`src/rtl/spi_rx_ctrl.sv`:
```
// rtl/spi_rx_ctrl.sv - SPI mode-0 read-path controller (dummy clock + 1..MAX_BYTES bytes in)
//
// Ports:
//   clk, rst      clock, synchronous active-high reset
//   start         read request, honoured only in IDLE
//   rx_len        byte count (0 -> 1, saturates at MAX_BYTES), latched at start
//   dummy_en      one non-sampled SCLK period before data, latched at start
//   miso          serial data in, MSB first
//   sclk          registered SPI clock, idle low
//   busy          high in DUMMY/SHIFT
//   rx_byte       last completed byte, held until the next one
//   rx_valid      one-cycle strobe marking a new rx_byte
//   rx_word       completed bytes shifted in from the right, cleared at start
//   done          one-cycle end-of-read pulse
module spi_rx_ctrl #(
    parameter int HALF_PERIOD = 1,
    parameter int MAX_BYTES   = 4
) (
    input  logic                   clk,
    input  logic                   rst,
    input  logic                   start,
    input  logic [2:0]             rx_len,
    input  logic                   dummy_en,
    input  logic                   miso,
    output logic                   sclk,
    output logic                   busy,
    output logic [7:0]             rx_byte,
    output logic                   rx_valid,
    output logic [8*MAX_BYTES-1:0] rx_word,
    output logic                   done
);

    localparam int WORD_W = 8 * MAX_BYTES;
    localparam int PW     = $clog2(2 * HALF_PERIOD);
    localparam logic [PW-1:0] HP_C  = PW'(HALF_PERIOD);
    localparam logic [PW-1:0] P_M1  = PW'(2 * HALF_PERIOD - 1);
    // rx_len is only 3 bits wide, so the saturation limit never exceeds 7
    localparam logic [2:0]    MAX_B = (MAX_BYTES > 7) ? 3'd7 : 3'(MAX_BYTES);

    typedef enum logic [1:0] {S_IDLE, S_DUMMY, S_SHIFT, S_DONE} state_t;

    state_t        state, state_nx;
    logic [PW-1:0] ph, ph_nx;
    logic [2:0]    bit_cnt;
    logic [2:0]    byte_cnt;
    logic [2:0]    len_q;
    logic [2:0]    len_eff;
    logic [7:0]    shreg, shreg_nx;
    logic          active, active_nx;
    logic          period_end, capture, byte_end, last_byte;

    assign active     = (state == S_DUMMY) || (state == S_SHIFT);
    assign active_nx  = (state_nx == S_DUMMY) || (state_nx == S_SHIFT);
    assign period_end = active && (ph == P_M1);
    assign capture    = (state == S_SHIFT) && (ph == HP_C);
    assign byte_end   = (state == S_SHIFT) && period_end && (bit_cnt == 3'd0);
    assign last_byte  = (byte_cnt == len_q - 3'd1);
    assign len_eff    = (rx_len == 3'd0) ? 3'd1 : ((rx_len > MAX_B) ? MAX_B : rx_len);

    assign busy = active;
    assign done = (state == S_DONE);

    always_ff @(posedge clk) begin
        if (rst) state <= S_IDLE;
        else     state <= state_nx;
    end

    always_comb begin
        state_nx = state;
        case (state)
            S_IDLE:  if (start) state_nx = dummy_en ? S_DUMMY : S_SHIFT;
            S_DUMMY: if (period_end) state_nx = S_SHIFT;
            S_SHIFT: if (byte_end && last_byte) state_nx = S_DONE;
            S_DONE:  state_nx = S_IDLE;
            default: state_nx = S_IDLE;
        endcase
    end

    // Phase runs continuously across DUMMY->SHIFT and byte boundaries so the
    // SCLK train has no gaps; it only restarts from 0 when leaving IDLE.
    always_comb begin
        ph_nx = '0;
        if (active && active_nx && !period_end) ph_nx = ph + 1'b1;
    end

    // When HALF_PERIOD==1 the capture and the end of bit 0 land on the same
    // edge, so the completed byte must be taken from the post-capture value.
    assign shreg_nx = capture ? {shreg[6:0], miso} : shreg;

    always_ff @(posedge clk) begin
        if (rst) begin
            ph       <= '0;
            sclk     <= 1'b0;
            bit_cnt  <= 3'd0;
            byte_cnt <= 3'd0;
            len_q    <= 3'd0;
            shreg    <= 8'd0;
            rx_byte  <= 8'd0;
            rx_valid <= 1'b0;
            rx_word  <= '0;
        end else begin
            ph       <= ph_nx;
            sclk     <= active_nx && (ph_nx >= HP_C);
            rx_valid <= 1'b0;
            shreg    <= shreg_nx;
            if ((state == S_IDLE) && start) begin
                len_q    <= len_eff;
                bit_cnt  <= 3'd7;
                byte_cnt <= 3'd0;
                shreg    <= 8'd0;
                rx_word  <= '0;
            end
            if ((state == S_SHIFT) && period_end) begin
                if (bit_cnt == 3'd0) begin
                    bit_cnt  <= 3'd7;
                    byte_cnt <= byte_cnt + 3'd1;
                    rx_valid <= 1'b1;
                    rx_byte  <= shreg_nx;
                    rx_word  <= (rx_word << 8) | WORD_W'(shreg_nx);
                end else begin
                    bit_cnt <= bit_cnt - 3'd1;
                end
            end
        end
    end

endmodule

```
`config.mk`:
```
export PLATFORM = asap7
export DESIGN_NAME = spi_rx_ctrl
export DESIGN_NICKNAME = d
export VERILOG_FILES = /design/src/rtl/spi_rx_ctrl.sv
export SDC_FILE = /design/constraint.sdc
export NUM_CORES = 1
export LEC_CHECK = 0
export ABC_AREA = 1
export BUFFER_PORTS_ARGS = -buffer_cell BUFx4_ASAP7_75t_R
export CAP_MARGIN = 40
export CORE_MARGIN = 1
export CORE_UTILIZATION = 52
export CORNER = TC
export CTS_BUF_LIST = BUFx8_ASAP7_75t_R
export DETAILED_ROUTE_END_ITERATION = 8
export PLACE_DENSITY = 0.84
export SLEW_MARGIN = 10
export SYNTH_ARGS = -nofsm -noshare
export SYNTH_HDL_FRONTEND = slang
export SYNTH_SLANG_ARGS = --single-unit
```
`constraint.sdc`:
```
# times in ps, capacitances in fF
create_clock -name clk -period 250 [get_ports clk]
set_input_delay 0 -clock clk [delete_from_list [all_inputs] [get_ports clk]]
set_output_delay 0 -clock clk [all_outputs]
set_load 0.5 [all_outputs]
```
`asap7_excerpts/config.mk`:
```
# Some lines of asap7/config.mk
# A value set with ?= is a default, which the design's own settings replace.
export DONT_USE_CELLS          = *x1p*_ASAP7* *xp*_ASAP7*
export DONT_USE_CELLS          += SDF* ICG*
export MIN_ROUTING_LAYER       ?= M2
export MIN_CLK_ROUTING_LAYER   ?= M4
export MAX_ROUTING_LAYER       ?= M7
```
`asap7_excerpts/tech.lef`:
```
# Some lines of asap7/lef/asap7_tech_1x_201209.lef
LAYER M1
  TYPE ROUTING ;
  DIRECTION VERTICAL ;
  PITCH 0.036 ;
  WIDTH 0.018 ;
END M1
LAYER M2
  TYPE ROUTING ;
  DIRECTION HORIZONTAL ;
  WIDTH 0.018 ;
  PITCH 0.045 0.036 ;
END M2
LAYER M3
  TYPE ROUTING ;
  DIRECTION VERTICAL ;
  PITCH 0.036 ;
  WIDTH 0.018 ;
END M3
LAYER M4
  TYPE ROUTING ;
  DIRECTION HORIZONTAL ;
  PITCH 0.048 ;
  WIDTH 0.024 ;
END M4
LAYER M5
  TYPE ROUTING ;
  DIRECTION VERTICAL ;
  PITCH 0.048 ;
  WIDTH 0.024 ;
END M5
LAYER M6
  TYPE ROUTING ;
  DIRECTION HORIZONTAL ;
  PITCH 0.064 ;
  WIDTH 0.032 ;
END M6
LAYER M7
  TYPE ROUTING ;
  DIRECTION VERTICAL ;
  PITCH 0.064 ;
  WIDTH 0.032 ;
  TYPE ROUTING ;
  DIRECTION VERTICAL ;
END M7
# Some lines of asap7/lef/asap7sc7p5t_28_R_1x_220121a.lef
SITE asap7sc7p5t
  CLASS CORE ;
  SIZE 0.054 BY 0.270 ;
END asap7sc7p5t
```
`asap7_excerpts/setRC.tcl`:
```
# Some lines of asap7/setRC.tcl
# Resistance in kohm and capacitance in fF, per um of wire. Final timing uses extracted values instead.
set_layer_rc -layer M2 -resistance 4.62311E-02 -capacitance 1.84542E-01
set_layer_rc -layer M3 -resistance 3.63251E-02 -capacitance 1.53955E-01
set_layer_rc -layer M4 -resistance 2.03083E-02 -capacitance 1.89434E-01
set_layer_rc -layer M5 -resistance 1.93005E-02 -capacitance 1.71593E-01
set_layer_rc -layer M6 -resistance 1.18619E-02 -capacitance 1.76146E-01
set_layer_rc -layer M7 -resistance 1.25311E-02 -capacitance 1.47030E-01
set_wire_rc -signal -resistance 3.23151E-02 -capacitance 1.73323E-01
set_wire_rc -clock -resistance 5.13971E-02 -capacitance 1.44549E-01
```
`asap7_excerpts/cells.lib`:
```
/* An excerpt, not the whole library; the values are those that the flow read. Cells: for some kinds
   of gate, the type with the most instances after synthesis (run 1). It also covers part of the
   worst setup path after synthesis (run 1). Some of that path's arcs have their delay table, with
   only the index points near the path's slews and loads. Where several tables fit an arc's edges,
   the slowest sets its delay; tables that set no delay on this path are left out. Further tables
   are examples, with their first few index points only. All files have the units and conditions of
   the first. Everything else is left out. */
/* asap7/lib/NLDM/asap7sc7p5t_INVBUF_RVT_TT_nldm_220122.lib.gz */
library (asap7sc7p5t_INVBUF_RVT_TT_nldm_211120) {
  delay_model : table_lookup;
  capacitive_load_unit (1,ff);
  leakage_power_unit : "1pW";
  time_unit : "1ps";
  voltage_unit : "1V";
  nom_temperature : 25;
  nom_voltage : 0.7;
  operating_conditions (PVT_0P7V_25C) {
    process : 1;
    temperature : 25;
    voltage : 0.7;
  }
  lu_table_template (delay_template_7x7_x1) {
    variable_1 : input_net_transition;
    variable_2 : total_output_net_capacitance;
  }
  cell (BUFx4f_ASAP7_75t_R) {
    area : 0.11664;
    pin (Y) {
      direction : output;
      function : "A";
      max_capacitance : 184.32;
      timing () {
        related_pin : "A";
        timing_sense : positive_unate;
        timing_type : combinational;
        cell_fall (delay_template_7x7_x1) {
          index_1 ("20, 40");
          index_2 ("5.76, 11.52, 23.04");
          values ( \
            "25.9408, 31.1485, 40.7929", \
            "32.2832, 37.5894, 47.3104" \
          );
        }
      }
    }
    pin (A) {
      direction : input;
      capacitance : 1.00419;
      rise_capacitance : 1.00419;
      fall_capacitance : 1.00375;
    }
  }
  cell (INVx1_ASAP7_75t_R) {
    area : 0.04374;
    leakage_power () {
      value : 51.1588;
    }
    pin (Y) {
      direction : output;
      function : "!A";
      max_capacitance : 46.08;
    }
    pin (A) {
      direction : input;
      capacitance : 0.619928;
      rise_capacitance : 0.619928;
      fall_capacitance : 0.619647;
    }
  }
  cell (INVx3_ASAP7_75t_R) {
    area : 0.0729;
    pin (Y) {
      direction : output;
      function : "!A";
      max_capacitance : 92.16;
      timing () {
        related_pin : "A";
        timing_sense : negative_unate;
        timing_type : combinational;
        cell_fall (delay_template_7x7_x1) {
          index_1 ("40, 80, 160");
          index_2 ("2.88, 5.76");
          values ( \
            "14.5221, 19.9901", \
            "19.1248, 26.7309", \
            "24.9279, 35.4328" \
          );
        }
      }
    }
    pin (A) {
      direction : input;
      capacitance : 1.76686;
      rise_capacitance : 1.76574;
      fall_capacitance : 1.76686;
    }
  }
}
/* asap7/lib/NLDM/asap7sc7p5t_OA_RVT_TT_nldm_211120.lib.gz */
library (asap7sc7p5t_OA_RVT_TT_nldm_211120) {
  lu_table_template (delay_template_7x7_x1) {
    variable_1 : input_net_transition;
    variable_2 : total_output_net_capacitance;
  }
  cell (OAI21x1_ASAP7_75t_R) {
    area : 0.11664;
    leakage_power () {
      value : 140.085;
    }
    pin (Y) {
      direction : output;
      function : "(!A1 * !A2) + (!B)";
      max_capacitance : 46.08;
      timing () {
        related_pin : "B";
        timing_sense : negative_unate;
        timing_type : combinational;
        when : "(!A1 * A2)";
        cell_rise (delay_template_7x7_x1) {
          index_1 ("5, 10, 20, 40");
          index_2 ("0.72, 1.44");
          values ( \
            "5.88369, 7.38164", \
            "7.60253, 9.22537", \
            "10.0604, 12.2765", \
            "13.3827, 16.5399" \
          );
        }
      }
    }
    pin (A1) {
      direction : input;
      capacitance : 1.1124;
      rise_capacitance : 1.1124;
      fall_capacitance : 1.09705;
    }
    pin (A2) {
      direction : input;
      capacitance : 0.952497;
      rise_capacitance : 0.952497;
      fall_capacitance : 0.952422;
    }
    pin (B) {
      direction : input;
      capacitance : 1.25069;
      rise_capacitance : 1.24855;
      fall_capacitance : 1.25069;
    }
  }
}
/* asap7/lib/NLDM/asap7sc7p5t_SEQ_RVT_TT_nldm_220123.lib */
library (asap7sc7p5t_SEQ_RVT_TT_nldm_220123) {
  lu_table_template (delay_template_7x7) {
    variable_1 : input_net_transition;
    variable_2 : total_output_net_capacitance;
  }
  power_lut_template (passive_power_template_7x1) {
    variable_1 : input_transition_time;
  }
  cell (DFFHQNx1_ASAP7_75t_R) {
    area : 0.2916;
    leakage_power () {
      value : 229.737;
    }
    pin (QN) {
      direction : output;
      function : "IQN";
      max_capacitance : 46.08;
      timing () {
        related_pin : "CLK";
        timing_sense : non_unate;
        timing_type : rising_edge;
        cell_rise (delay_template_7x7) {
          index_1 ("5, 10");
          index_2 ("5.76, 11.52");
          values ( \
            "73.0025, 96.6372", \
            "74.7336, 98.3684" \
          );
        }
      }
    }
    pin (CLK) {
      direction : input;
      capacitance : 0.474736;
      rise_capacitance : 0.474467;
      fall_capacitance : 0.474736;
      internal_power () {
        when : "(!D * !QN)";
        fall_power (passive_power_template_7x1) {
          index_1 ("5, 10");
          values ( \
            "0.573837, 0.570405" \
          );
        }
      }
    }
    pin (D) {
      direction : input;
      capacitance : 0.558822;
      rise_capacitance : 0.558822;
      fall_capacitance : 0.555706;
    }
    ff (IQN,IQNN) {
      clocked_on : "CLK";
      next_state : "!D";
    }
  }
}
/* asap7/lib/NLDM/asap7sc7p5t_SIMPLE_RVT_TT_nldm_211120.lib.gz */
library (asap7sc7p5t_SIMPLE_RVT_TT_nldm_211120) {
  lu_table_template (delay_template_7x7_x1) {
    variable_1 : input_net_transition;
    variable_2 : total_output_net_capacitance;
  }
  cell (NAND2x1_ASAP7_75t_R) {
    area : 0.08748;
    leakage_power () {
      value : 91.2355;
    }
    pin (Y) {
      direction : output;
      function : "(!A) + (!B)";
      max_capacitance : 46.08;
    }
    pin (A) {
      direction : input;
      capacitance : 0.990183;
      rise_capacitance : 0.990183;
      fall_capacitance : 0.953971;
    }
    pin (B) {
      direction : input;
      capacitance : 0.990331;
      rise_capacitance : 0.988843;
      fall_capacitance : 0.990331;
    }
  }
  cell (NAND2x2_ASAP7_75t_R) {
    area : 0.1458;
    pin (Y) {
      direction : output;
      function : "(!A) + (!B)";
      max_capacitance : 92.16;
      timing () {
        related_pin : "B";
        timing_sense : negative_unate;
        timing_type : combinational;
        cell_fall (delay_template_7x7_x1) {
          index_1 ("40, 80");
          index_2 ("1.44, 2.88");
          values ( \
            "13.0418, 17.0663", \
            "16.1875, 21.5632" \
          );
        }
      }
    }
    pin (A) {
      direction : input;
      capacitance : 1.92205;
      rise_capacitance : 1.92205;
      fall_capacitance : 1.84754;
    }
    pin (B) {
      direction : input;
      capacitance : 2.03952;
      rise_capacitance : 2.03814;
      fall_capacitance : 2.03952;
    }
  }
  cell (NOR3x2_ASAP7_75t_R) {
    area : 0.2916;
    pin (Y) {
      direction : output;
      function : "(!A * !B * !C)";
      max_capacitance : 92.16;
      timing () {
        related_pin : "A";
        timing_sense : negative_unate;
        timing_type : combinational;
        cell_rise (delay_template_7x7_x1) {
          index_1 ("10, 20, 40");
          index_2 ("5.76, 11.52");
          values ( \
            "19.7072, 31.107", \
            "22.5964, 34.2082", \
            "28.2476, 40.1291" \
          );
        }
      }
    }
    pin (A) {
      direction : input;
      capacitance : 2.66285;
      rise_capacitance : 2.66285;
      fall_capacitance : 2.65501;
    }
    pin (B) {
      direction : input;
      capacitance : 2.60414;
      rise_capacitance : 2.50222;
      fall_capacitance : 2.60414;
    }
    pin (C) {
      direction : input;
      capacitance : 2.40228;
      rise_capacitance : 2.28919;
      fall_capacitance : 2.40228;
    }
  }
  cell (OR3x1_ASAP7_75t_R) {
    area : 0.08748;
    leakage_power () {
      value : 98.7865;
    }
    pin (Y) {
      direction : output;
      function : "(A) + (B) + (C)";
      max_capacitance : 46.08;
      timing () {
        related_pin : "A";
        timing_sense : positive_unate;
        timing_type : combinational;
        cell_fall (delay_template_7x7_x1) {
          index_1 ("10, 20, 40");
          index_2 ("0.72, 1.44");
          values ( \
            "26.7856, 30.3813", \
            "29.6559, 33.2429", \
            "35.1281, 38.7962" \
          );
        }
      }
    }
    pin (A) {
      direction : input;
      capacitance : 0.591509;
      rise_capacitance : 0.591509;
      fall_capacitance : 0.589412;
    }
    pin (B) {
      direction : input;
      capacitance : 0.553062;
      rise_capacitance : 0.541743;
      fall_capacitance : 0.553062;
    }
    pin (C) {
      direction : input;
      capacitance : 0.553348;
      rise_capacitance : 0.540973;
      fall_capacitance : 0.553348;
    }
  }
}
```
Word level (Yosys, flattened, before mapping)
Cells that the tools add are included.
Storage, ports and cells
  output and inout bits: 44
  logic and storage cells: 62
  input bits: 8
  RAM bits: 0
  memories kept: 0
  register bits after elaboration: 62
  ROM bits: 0
  latch bits: 0
Cells by class
  add/subtract/negate cells: 4
  bitwise gates (word level): 2
  $mul: 0
  $lt $le $gt $ge: 2
  equal/unequal tests: 6
  shift operators: 0
  divide/modulo/power cells: 0
  multiplexer cells: 19
  reductions and logical operators: 19
Operator list (count)
  $mux 32: 3
  $or 32x8->32: 1
  $mux 3: 8
  $logic_and 1x1->1: 9
  $mux 2: 4
  $mux 8: 1
  $pmux 2 s4: 1
  $eq 2x2->1 const B: 3
  $logic_not 3->1: 2
  $sub 3x1->3 const B: 2
  $eq 2x1->1 const B: 2
  $reduce_or 2->1: 2
  $add 3x1->3 const B: 1
  $eq 3x3->1: 1
  $gt 3x3->1 const B: 1
  $logic_not 2->1: 1
  $logic_or 1x1->1: 2
  $mux 1: 2
  $reduce_and 2->1: 1
  $reduce_bool 2->1: 1
  $add 1x1->1 const B: 1
  $ge 1x1->1 const B: 1
  $logic_not 1->1: 1
  $not 1->1: 1

Logic depth before layout (Yosys ltp)
Gate-level depths: netlist (run 1).
  depth after elaboration: 15
  depth in mapped cells: 8
  mapped depth without buffers: 6

Worst setup path after synthesis (run 1)
Ideal clock, no wire load.
  path kind: reg-to-reg
  start point: register state[0]
  end point: register rx_word[30]
  required time: 228.8 ps
  stages on the path, launching flop included: 8
  setup time: 21.2 ps
  arrival: 242.9 ps
  path buffers: 2
  setup slack: -14.1 ps
  period minus slack after synthesis: 264.1 ps
  cell sequence: DFFHQNx1 > INVx3 > NOR3x2 > NAND2x2 > BUFx3 > BUFx4f > OR3x1 > OAI21x1
On the way
  word-level cells in the longest chain between the ends: 5
  elaborated cells on any way between the ends: 10
  those cells by class: eq/ne (2); mux (3); reduce/logical (5)
RTL lines
  from (decl): RTL line 42  | state_t state, state_nx;
  from (signal assigned): RTL line 65  | else state <= state_nx;
  $logic_not 2->1 (tied with other cells): RTL line 106  | if ((state == S_IDLE) && start) begin
  $logic_and 1x1->1 / $logic_or 1x1->1 (equally long branches): RTL line 106, 52
  $mux 32 / $logic_and 1x1->1 (equally long branches): RTL line 106, 54
  $mux 32 / $logic_and 1x1->1 (equally long branches): RTL line 114, 113
  $mux 32 *: RTL line 113  | if ((state == S_SHIFT) && period_end) begin
  to (signal assigned): RTL line 119  | rx_word <= (rx_word << 8) | WORD_W'(shreg_nx);
  to (decl): RTL line 29  | output logic [8*MAX_BYTES-1:0] rx_word,
Mark *: on every way between the ends. The rest lies on a longest branch, timed or not.
A chain may end at the register's enable or synchronous reset.

Final worst setup path (run 1)
  start point: register bit_cnt[0]
  end point: register rx_word[5]
On the way
  word-level cells in the longest chain between the ends: 3
RTL lines
  from (decl): RTL line 44  | logic [2:0] bit_cnt;
  from (signal assigned): RTL line 121  | bit_cnt <= bit_cnt - 3'd1;
  $logic_not 3->1: RTL line 114  | if (bit_cnt == 3'd0) begin
  $mux 32: RTL line 114
  $mux 32: RTL line 113
No other way between the ends.

Cells and area after synthesis (run 1), for the excerpt's cell types
Cells by type
  INVx1: count 63, area of all instances 2.756 um2
  DFFHQNx1: count 60, area of all instances 17.496 um2
  NAND2x1: count 38, area of all instances 3.324 um2
  OR3x1: count 28, area of all instances 2.449 um2
  OAI21x1: count 26, area of all instances 3.033 um2
  NAND2x2: count 3, area of all instances 0.437 um2
  INVx3: count 2, area of all instances 0.146 um2
  NOR3x2: count 1, area of all instances 0.292 um2
  BUFx4f: count 1, area of all instances 0.117 um2
  types not in the excerpt (20): count 79, area of all instances 8.748 um2
  total: count 301, area of all instances 38.797 um2

Cell delays on the worst setup path before layout (run 1)
Ideal clock, no wire load.
Launch
  path kind: reg-to-reg
  clock arrival at the launching flip-flop: 0.0 ps
Arcs
  DFFHQNx1: pins CLK -> QN, edges rise -> rise, slew at the input 0.0 ps, fanout 5, load capacitance 6.36 fF, arc delay 73.7 ps
  INVx3: pins A -> Y, edges rise -> fall, slew at the input 65.7 ps, fanout 3, load capacitance 4.26 fF, arc delay 20.8 ps
  NOR3x2: pins A -> Y, edges fall -> rise, slew at the input 23.6 ps, fanout 10, load capacitance 9.62 fF, arc delay 31.4 ps
  NAND2x2: pins B -> Y, edges rise -> fall, slew at the input 53.1 ps, fanout 3, load capacitance 2.15 fF, arc delay 16.3 ps
  BUFx3: pins A -> Y, edges fall -> fall, slew at the input 19.4 ps, fanout 10, load capacitance 7.71 fF, arc delay 30.0 ps
  BUFx4f: pins A -> Y, edges fall -> fall, slew at the input 21.8 ps, fanout 10, load capacitance 9.33 fF, arc delay 29.7 ps
  OR3x1: pins A -> Y, edges fall -> fall, slew at the input 20.3 ps, fanout 1, load capacitance 1.25 fF, arc delay 32.4 ps
  OAI21x1: pins B -> Y, edges fall -> rise, slew at the input 15.8 ps, fanout 1, load capacitance 0.56 fF, arc delay 8.6 ps
End of the path
  arrival: 242.9 ps
  required time: 228.8 ps
  setup slack: -14.1 ps

==> impl_metrics.yaml, run 1 <==
setup_path:
  r2r_end: "rx_word[5]"
  ff2ff_path_depth: 7
  arrival_ps: 284
  crit_path_top_delay_cell: "DFFHQNx1"
  worstPathRequired_ps: 293
  worstPathMaxFanout: 29
  cp-start-kind: "flip-flop"
  worstSetupPathType: "reg2reg"
  r2r_slack_ps: 9
  critPathMaxStageDelay_ps: 55
  end_kind: "flip-flop"
  r2r-start: "bit_cnt[0]"
  crit_path_frequent_cell: "NAND2x1"
  crit_path_cell_trace: "NAND2x1 > NOR2x2 > NAND2x2 > BUFx10 > INVx3 > NAND2x1 > AOI21x1"
sta:
  max_freq_ghz: 4.15
  slew_headroom: 0.710
  fin_crit_ps: 241
  report.final.slew_viol_count: 0
  fin_setup_tns_ps: 0
  period_share: 0.965
  rsz0062_at_grt: "false"
  finalHoldViolCount: 0
  setup_viol: 0
  timing.hold.ws_ps: 1.84
  clock_skew_ps: 2.59
  worst_pin_slew_ps: 92.8
clocking:
  clock-sinks: 60
  cts_tree: "done"
  clk_pin_slew_worst_paths_ps: 14
  clkLatencyLatePin_ps: 52
  cts_root_buf: "BUFx8"
  cts-buffers-inserted: 9
  cts_buffer_depth: 2
  htreeDepth: 3
worst_hold_path:
  whs_path_depth: 4
  hold_start: "miso"
  hold_end: "shreg[0]"
  hp-class: "in2reg"
detailed_routing:
  routed-wl-m3_um: 312
  wl_m2_um: 249
  routed_wl_um: 647
  final_antenna_net_count: 0
  wl_per_cell_um: 1.49
  wl_m4_um: 49
  firstDrtPassIters: 4
  vias_per_cell: 5.90
  dr_total_vias: 2559
  drtIter0Drc: 37
  drc: 0
layout:
  stdcell_count: 434
  layout_commonest_cell: "INVx1"
  layout_common_cells: "65 x INVx1, 59 x DFFHQNx1, 51 x BUFx4"
  fin_nets: 376
  final_cell_area_sq_um: 48.8
  multi_input_area_sq_um: 17.2
  final-seq-area_sq_um: 17.5
  syn_to_final_growth_pct: 25.7
  drive_gt1_frac: 0.301
  diodes: 0
  n_fill_cell: 348
placed_design:
  dp.cells: 413
  gp_congestion: 0.504
  placed_cell_area_sq_um: 45.9
  dpl.hpwl_um: 471
  port_buffers: 51
synthesis:
  synth_warnings: 1
  synth_fp_nets: 309
  synth_cell_type_count: 29
  synth_area_sq_um: 38.8
  avgSynthCellArea_sq_um: 0.129
  yosysTopAreaCellShare: 0.451
  postSynthCellCount: 301
  async_flop_share: 0
  synthFlopType: "DFFHQNx1"
  synth_area_leaders: "DFFHQNx1 45%, NAND2x1 8.6%, OAI21x1 7.8%"
  yosysSeqAreaShare: 0.451
  ys_seq_elements: 60
  yosys.area.top_type: "DFFHQNx1"
global_routing:
  grtUsageTotal: 0.0764
  grt_pass1_vias: 2510
  grt_pass1_wl_mm: 1.10
  grt_start_max_net_pins: 47
  overflow: 0
die:
  fp.dieH_um: 10.6
  rows: 31
  core-area_sq_um: 71.9
  chipWidth_um: 10.6
  start_util: 0.540
  boundaryPins: 52
  die_area_sq_um: 113
power_and_ir_drop:
  power_density_nw_per_um2: 13200
  p_leak_nw: 49.7
  report.power.total_mw: 0.645
  peakVddDrop_v: 0.00318
outcome:
  status: "completed"
flow_run:
  drv_cap: 0
## how the worst max path moves through the flow
stage	to	cells past startpoint	slack, ps	from
global route	rx_word[3]	7	6	bit_cnt[0]
detailed placement	byte_cnt[1]	7	-0.8	bit_cnt[0]
floorplan	rx_word[12]	7	-9	state[0]
CTS	rx_word[3]	7	3	bit_cnt[0]
global placement	byte_cnt[1]	7	5	bit_cnt[0]
finish	rx_word[5]	7	9	bit_cnt[0]
## worst max-delay path, delay by kind of cell (launching register included)
family,cells,cell delay (ps)
buf+inv,2,55
simple gates,4,98
compound gates,1,14
flops,1,55
## kinds of logic after synthesis
kind of cell | count (synthesis) | share of synthesized area
AO/OA/AOI/OAI | 64 | 0.192
XOR/XNOR | 5 | 0.0207
buffers and inverters | 79 | 0.108
flip-flops | 60 | 0.451
AND/OR/NAND/NOR | 93 | 0.228
## final cells by class
class	count	share of cell area
clock buffer	12	0.0430
clock inverter	3	0.00329
inverter	66	0.0610
multi-input combinational	162	0.353
sequential	60	0.359
tap	62	0.0371
timing repair buffer	69	0.143
## metal layers
layer  vias to the layer above  global-route usage  share of wire
M6                           0                   0              0
M4                          41              0.0270          0.076
M2                        1328               0.159           0.38
M3                         115               0.148           0.48
M7                           -                   0              0
M5                           2              0.0405          0.054
M1                        1073                   -              -
## cells in the mapped netlist, types with 2 or more instances
cell	number
OA211x2	8
AOI21x1	19
NAND3x1	3
INVx3	2
NAND2x2	3
OR3x1	28
NAND2x1	38
AO21x1	4
AOI211x1	2
AND3x1	5
INVx1	63
OAI21x1	26
OA21x2	3
BUFx3	2
XOR2x2	4
NOR2x1	11
DFFHQNx1	60
BUFx2	7
BUFx6f	3
## flip-flops by register name, indices dropped and copies added (netlist names)
register / count
bit_cnt: 3
rx_byte: 8
shreg: 7
rx_word: 32
rx_valid: 1
sclk: 1
state: 2
byte_cnt: 3
len_q: 3
## timing repair
action	in CTS	in global routing
endpoints found under the setup margin	0	15
gates resized for setup	0	4
hold buffers	5	0
setup buffers	0	1
endpoints found under the hold margin	4	0
## through the flow
| step | util | setup slack [ps] |
|---|---|---|
| after detailed placement | 0.638 | -0.808 |
| final | 0.679 | 8.75 |
| after global placement | 0.638 | 5.03 |
| after global routing | 0.679 | 5.79 |
| after floorplan | - | -8.70 |
| after CTS | 0.675 | 2.54 |
## power breakdown
part	switching, mW	internal (mW)
logic	0.0438	0.0342
clock network	0.101	0.164
registers	0.00636	0.295
total	0.151	0.494
No activity file was read; power rests on OpenSTA's default activity.
==> run 2, diff against run 1 <==
Settings changed: CTS_CLUSTER_DIAMETER from default to 5, GPL_TIMING_DRIVEN from default to 0, SETUP_SLACK_MARGIN from default to 30.0.
==> impl_metrics.yaml, run 2 (same netlist as run 1, synthesis figures left out) <==
outcome:
  status: "completed"
setup_path:
  worstSetupPathType: "reg2reg"
  crit_buf_inv: 3
  critPathMaxStageDelay_ps: 66
  worstPathRequired_ps: 289
  cp-start-kind: "flip-flop"
  end_kind: "flip-flop"
  arrival_ps: 275
  crit_path_cell_trace: "INVx3 > NOR3x2 > NAND2x2 > BUFx4f > BUFx6f > OR3x1 > OAI21x1"
  worstPathMaxFanout: 10
  cp_top_family: "buffers and inverters"
  crit_path_top_delay_cell: "DFFHQNx2"
clocking:
  htreeDepth: 3
  cts_tree: "done"
  cts-buffers-inserted: 9
  clk_pin_slew_worst_paths_ps: 15
  cts_root_buf: "BUFx8"
  cts_buffer_depth: 2
  clkLatencyLatePin_ps: 52
  clock-sinks: 60
placed_design:
  dp.cells: 414
  port_buffers: 51
  placed_cell_area_sq_um: 45.8
  gp_congestion: 0.515
  dpl.hpwl_um: 490
  place_worst_setup_slack_ps: -26.2
flow_run:
  drv_cap: 0
layout:
  layout_common_cells: "64 x INVx1, 59 x DFFHQNx1, 51 x BUFx4"
  reg.largest.list: "rx_word: 32 flops, rx_byte: 8 flops, shreg: 7 flops"
  drive_gt1_frac: 0.340
  fin_nets: 394
  largest_reg_flops: 32
  syn_to_final_growth_pct: 29.9
  diodes: 0
  final_cell_area_sq_um: 50.4
  stdcell_count: 453
  regMostFlops: "rx_word"
  layout_commonest_cell: "INVx1"
sta:
  setup_ws_ps: 14.1
  setup_viol: 0
  clock_skew_ps: 3.15
  fin_crit_ps: 236
  rsz0062_at_grt: "true"
  timing.hold.ws_ps: 1.03
  fin_setup_tns_ps: 0
  slew_headroom: 0.724
  worst_pin_slew_ps: 88.3
  finalHoldViolCount: 0
  max_freq_ghz: 4.24
  period_share: 0.944
  report.final.slew_viol_count: 0
die:
  boundaryPins: 52
  fp.dieH_um: 10.6
  chipWidth_um: 10.6
  die_area_sq_um: 113
  core-area_sq_um: 71.9
  start_util: 0.540
  rows: 31
worst_hold_path:
  hp-class: "in2reg"
global_routing:
  grt_pass1_wl_mm: 1.18
  grt_pass1_vias: 2634
  grt_start_max_net_pins: 11
  overflow: 0
  grtUsageTotal: 0.0818
power_and_ir_drop:
  p_leak_nw: 52.0
  power_density_nw_per_um2: 12800
  peakVddDrop_v: 0.00349
detailed_routing:
  firstDrtPassIters: 3
  vias_per_cell: 5.96
  drc: 0
  wl_per_cell_um: 1.58
  dr_total_vias: 2701
  routed_wl_um: 716
  drtIter0Drc: 24
  final_antenna_net_count: 0
-- run 2: changes by cell type in the layout (fill, tap and decap cells not counted), sizes merged --
cell  before  now
BUF       81   97
INV       69   72
-- run 2: stage by stage --
stage	power [mW]	utilization
final	0.645	0.701
after global routing	0.659	0.701
after CTS	0.643	0.700
after detailed placement	0.381	0.638
after global placement	0.381	0.638
after floorplan	0.368	-
-- run 2: path summary, 6_finish.rpt --
path	startpoint	endpoint	slack [ps]	cells after the start
hold reg to reg	rx_word[24]	rx_word[24]	52	1
setup reg to reg	state[0]	rx_word[30]	14	7
hold / removal	rx_len[2]	len_q[0]	1	4
setup / recovery	state[0]	rx_word[30]	14	7
-- run 2: metal layers --
metal / global-route usage / routed length [um] / up-vias
M7: 0 / 0 / -
M1: - / - / 1110
M3: 0.168 / 355 / 138
M4: 0.0278 / 60 / 40
M6: 0 / 0 / 0
M2: 0.166 / 265 / 1413
M5: 0.0379 / 34 / 0
-- run 2: what timing repair did --
item	CTS	global route
hold buffers	6	0
gates cloned	2	0
endpoints found under the hold margin	4	0
setup endpoints to repair	52	52
setup buffers	14	1
pin swaps	4	1
gates resized for setup	15	0
-- run 2: final cells by class --
class                   count  area (sq um)
clock inverters             6         0.365
plain buffers              13          1.34
flip-flops and latches     60          17.5
clock buffers              10          1.75
multi-input cells         162          17.3
repair buffers             74          7.36
fillers                   340          21.5
inverters                  66          2.97
well taps                  62          1.81
-- run 2: power breakdown --
group | total, mW | switching (mW) | leakage, nW | internal (mW)
Clock | 0.251 | 0.109 | 2.72 | 0.142
Combinational | 0.0938 | 0.0492 | 36.1 | 0.0446
Sequential | 0.300 | 0.00530 | 13.2 | 0.295
-- run 2: worst register-to-register path: cells and delay by family, from the launching register on --
family,cells,stage delay (ps)
compound gates,1,9
flops,1,66
simple gates,3,75
buf+inv,3,73
==> run 3, diff against run 2 <==
Settings changed: CORE_ASPECT_RATIO from default to 2.
==> impl_metrics.yaml, run 3 (same netlist as run 1, synthesis figures left out) <==
setup_path:
  end_kind: "flip-flop"
  worstPathMaxFanout: 8
  cp-start-kind: "flip-flop"
  arrival_ps: 279
  worstPathRequired_ps: 294
  crit_path_top_delay_cell: "DFFHQNx1"
  crit_path_frequent_cell: "NOR2x1"
  critPathMaxStageDelay_ps: 56
  crit_path_cell_trace: "NAND2x1 > NOR2x1 > NAND2x2 > BUFx6f > BUFx3 > NOR2x1 > NAND3x1 > AOI21x1"
  worstSetupPathType: "reg2reg"
flow_run:
  drv_cap: 0
clocking:
  cts_tree: "done"
  cts_root_buf: "BUFx8"
  clk_pin_slew_worst_paths_ps: 13
  htreeDepth: 3
  clkLatencyLatePin_ps: 52
  cts_buffer_depth: 2
  cts-buffers-inserted: 9
  clock-sinks: 60
power_and_ir_drop:
  internal_power_mw: 0.467
  p_leak_nw: 54.1
  peakVddDrop_v: 0.00347
  pwr-share-clk: 0.364
  report.power.total_mw: 0.622
  combPwrFrac: 0.153
  power_density_nw_per_um2: 12000
  p_sw_mw: 0.155
  pwr-share-seq: 0.483
  p_sw_frac: 0.249
layout:
  syn_to_final_growth_pct: 33.2
  layout_commonest_cell: "INVx1"
  diodes: 0
  drive_gt1_frac: 0.354
  n_fill_cell: 349
  fin_nets: 396
  largest_reg_flops: 32
  reg.largest.list: "rx_word: 32 flops, rx_byte: 8 flops, shreg: 7 flops"
  layout_common_cells: "63 x INVx1, 59 x DFFHQNx1, 51 x BUFx4"
  regMostFlops: "rx_word"
die:
  chipWidth_um: 8.11
  core-area_sq_um: 71.9
  boundaryPins: 52
  die_area_sq_um: 115
  rows: 44
  fp.dieH_um: 14.2
  start_util: 0.540
detailed_routing:
  final_antenna_net_count: 0
  drtIter0Drc: 18
  routed_wl_um: 711
  firstDrtPassIters: 2
  dr_total_vias: 2660
  drc: 0
  vias_per_cell: 5.56
  wl_per_cell_um: 1.49
sta:
  period_share: 0.940
  rsz0062_at_grt: "true"
  clock_skew_ps: 2.47
  timing.hold.ws_ps: 3.42
  fin_setup_tns_ps: 0
  setup_ws_ps: 15.1
  setup_viol: 0
  max_freq_ghz: 4.26
  report.final.slew_viol_count: 0
  slew_headroom: 0.741
  finalHoldViolCount: 0
  worst_pin_slew_ps: 82.9
  fin_crit_ps: 235
global_routing:
  overflow: 0
  grt_start_max_net_pins: 11
  grtUsageTotal: 0.0820
  grt_pass1_wl_mm: 1.17
  grt_pass1_vias: 2691
placed_design:
  dpl.hpwl_um: 529
  port_buffers: 51
  gp_congestion: 0.506
  place_worst_setup_slack_ps: -28.0
outcome:
  status: "completed"
worst_hold_path:
  hp-class: "in2reg"
## run 3: changes by cell type in the layout (fill, tap and decap cells not counted), sizes merged
cell	previous run	this run
INV	72	70
BUF	97	98
## run 3: routing by layer
metal  track usage  vias to the layer above  share of wire  wire, um
M1               -                     1111              -         -
M2           0.133                     1388           0.31       219
M3           0.190                      122           0.58       409
M4          0.0321                       39          0.068        48
M5          0.0425                        0          0.048        34
M6               0                        0              0         0
M7               0                        -              0         0
## run 3: final cells by class
type | count | area, sq um | area share
buffer | 13 | 1.55 | 0.0299
clock buffer | 9 | 1.57 | 0.0305
clock inverter | 4 | 0.248 | 0.00480
inverter | 66 | 3.00 | 0.0581
multi-input combinational | 162 | 17.5 | 0.339
sequential | 60 | 17.5 | 0.339
tap | 88 | 2.57 | 0.0496
timing repair buffer | 76 | 7.71 | 0.149
## run 3: worst paths after layout
path | start | to | slack (ps) | cells after the start
worst max-delay path | bit_cnt[0] | state[0] | 15 | 8
worst max register to register | bit_cnt[0] | state[0] | 15 | 8
worst min-delay path | rx_len[2] | len_q[0] | 3 | 4
worst min register to register | rx_word[24] | rx_word[24] | 51 | 1
## run 3: stage by stage
step                 util  instance area (sq um)  cells
finish              0.719                   51.7    478
global route        0.719                   51.7    478
CTS                 0.703                   50.5    471
detailed placement  0.649                   46.6    440
global placement    0.649                   46.6    440
floorplan               -                   38.8    301
## run 3: power by group through the flow
| stage | Combinational, mW | Sequential, mW | Clock (mW) |
|---|---|---|---|
| after floorplan | 0.0586 | 0.310 | 0 |
| after global placement | 0.0708 | 0.310 | 0 |
| after detailed placement | 0.0715 | 0.310 | 0 |
| after CTS | 0.0853 | 0.301 | 0.229 |
| after global routing | 0.0994 | 0.301 | 0.238 |
| final | 0.0954 | 0.301 | 0.226 |
## run 3: timing repair
| item | CTS | global route |
|---|---|---|
| setup buffers | 12 | 6 |
| resized for setup | 14 | 11 |
| hold buffers | 6 | 0 |
| gates cloned | 0 | 1 |
| endpoints found under the setup margin | 53 | 52 |
| hold endpoints to repair | 4 | 0 |
| pin swaps | 5 | 1 |
## run 3: worst max-delay path: cells and delay by family (launching register included)
| family | cells | cell delay (ps) |
|---|---|---|
| buf+inv | 2 | 50 |
| simple gates | 5 | 107 |
| flops | 1 | 56 |
| compound gates | 1 | 12 |
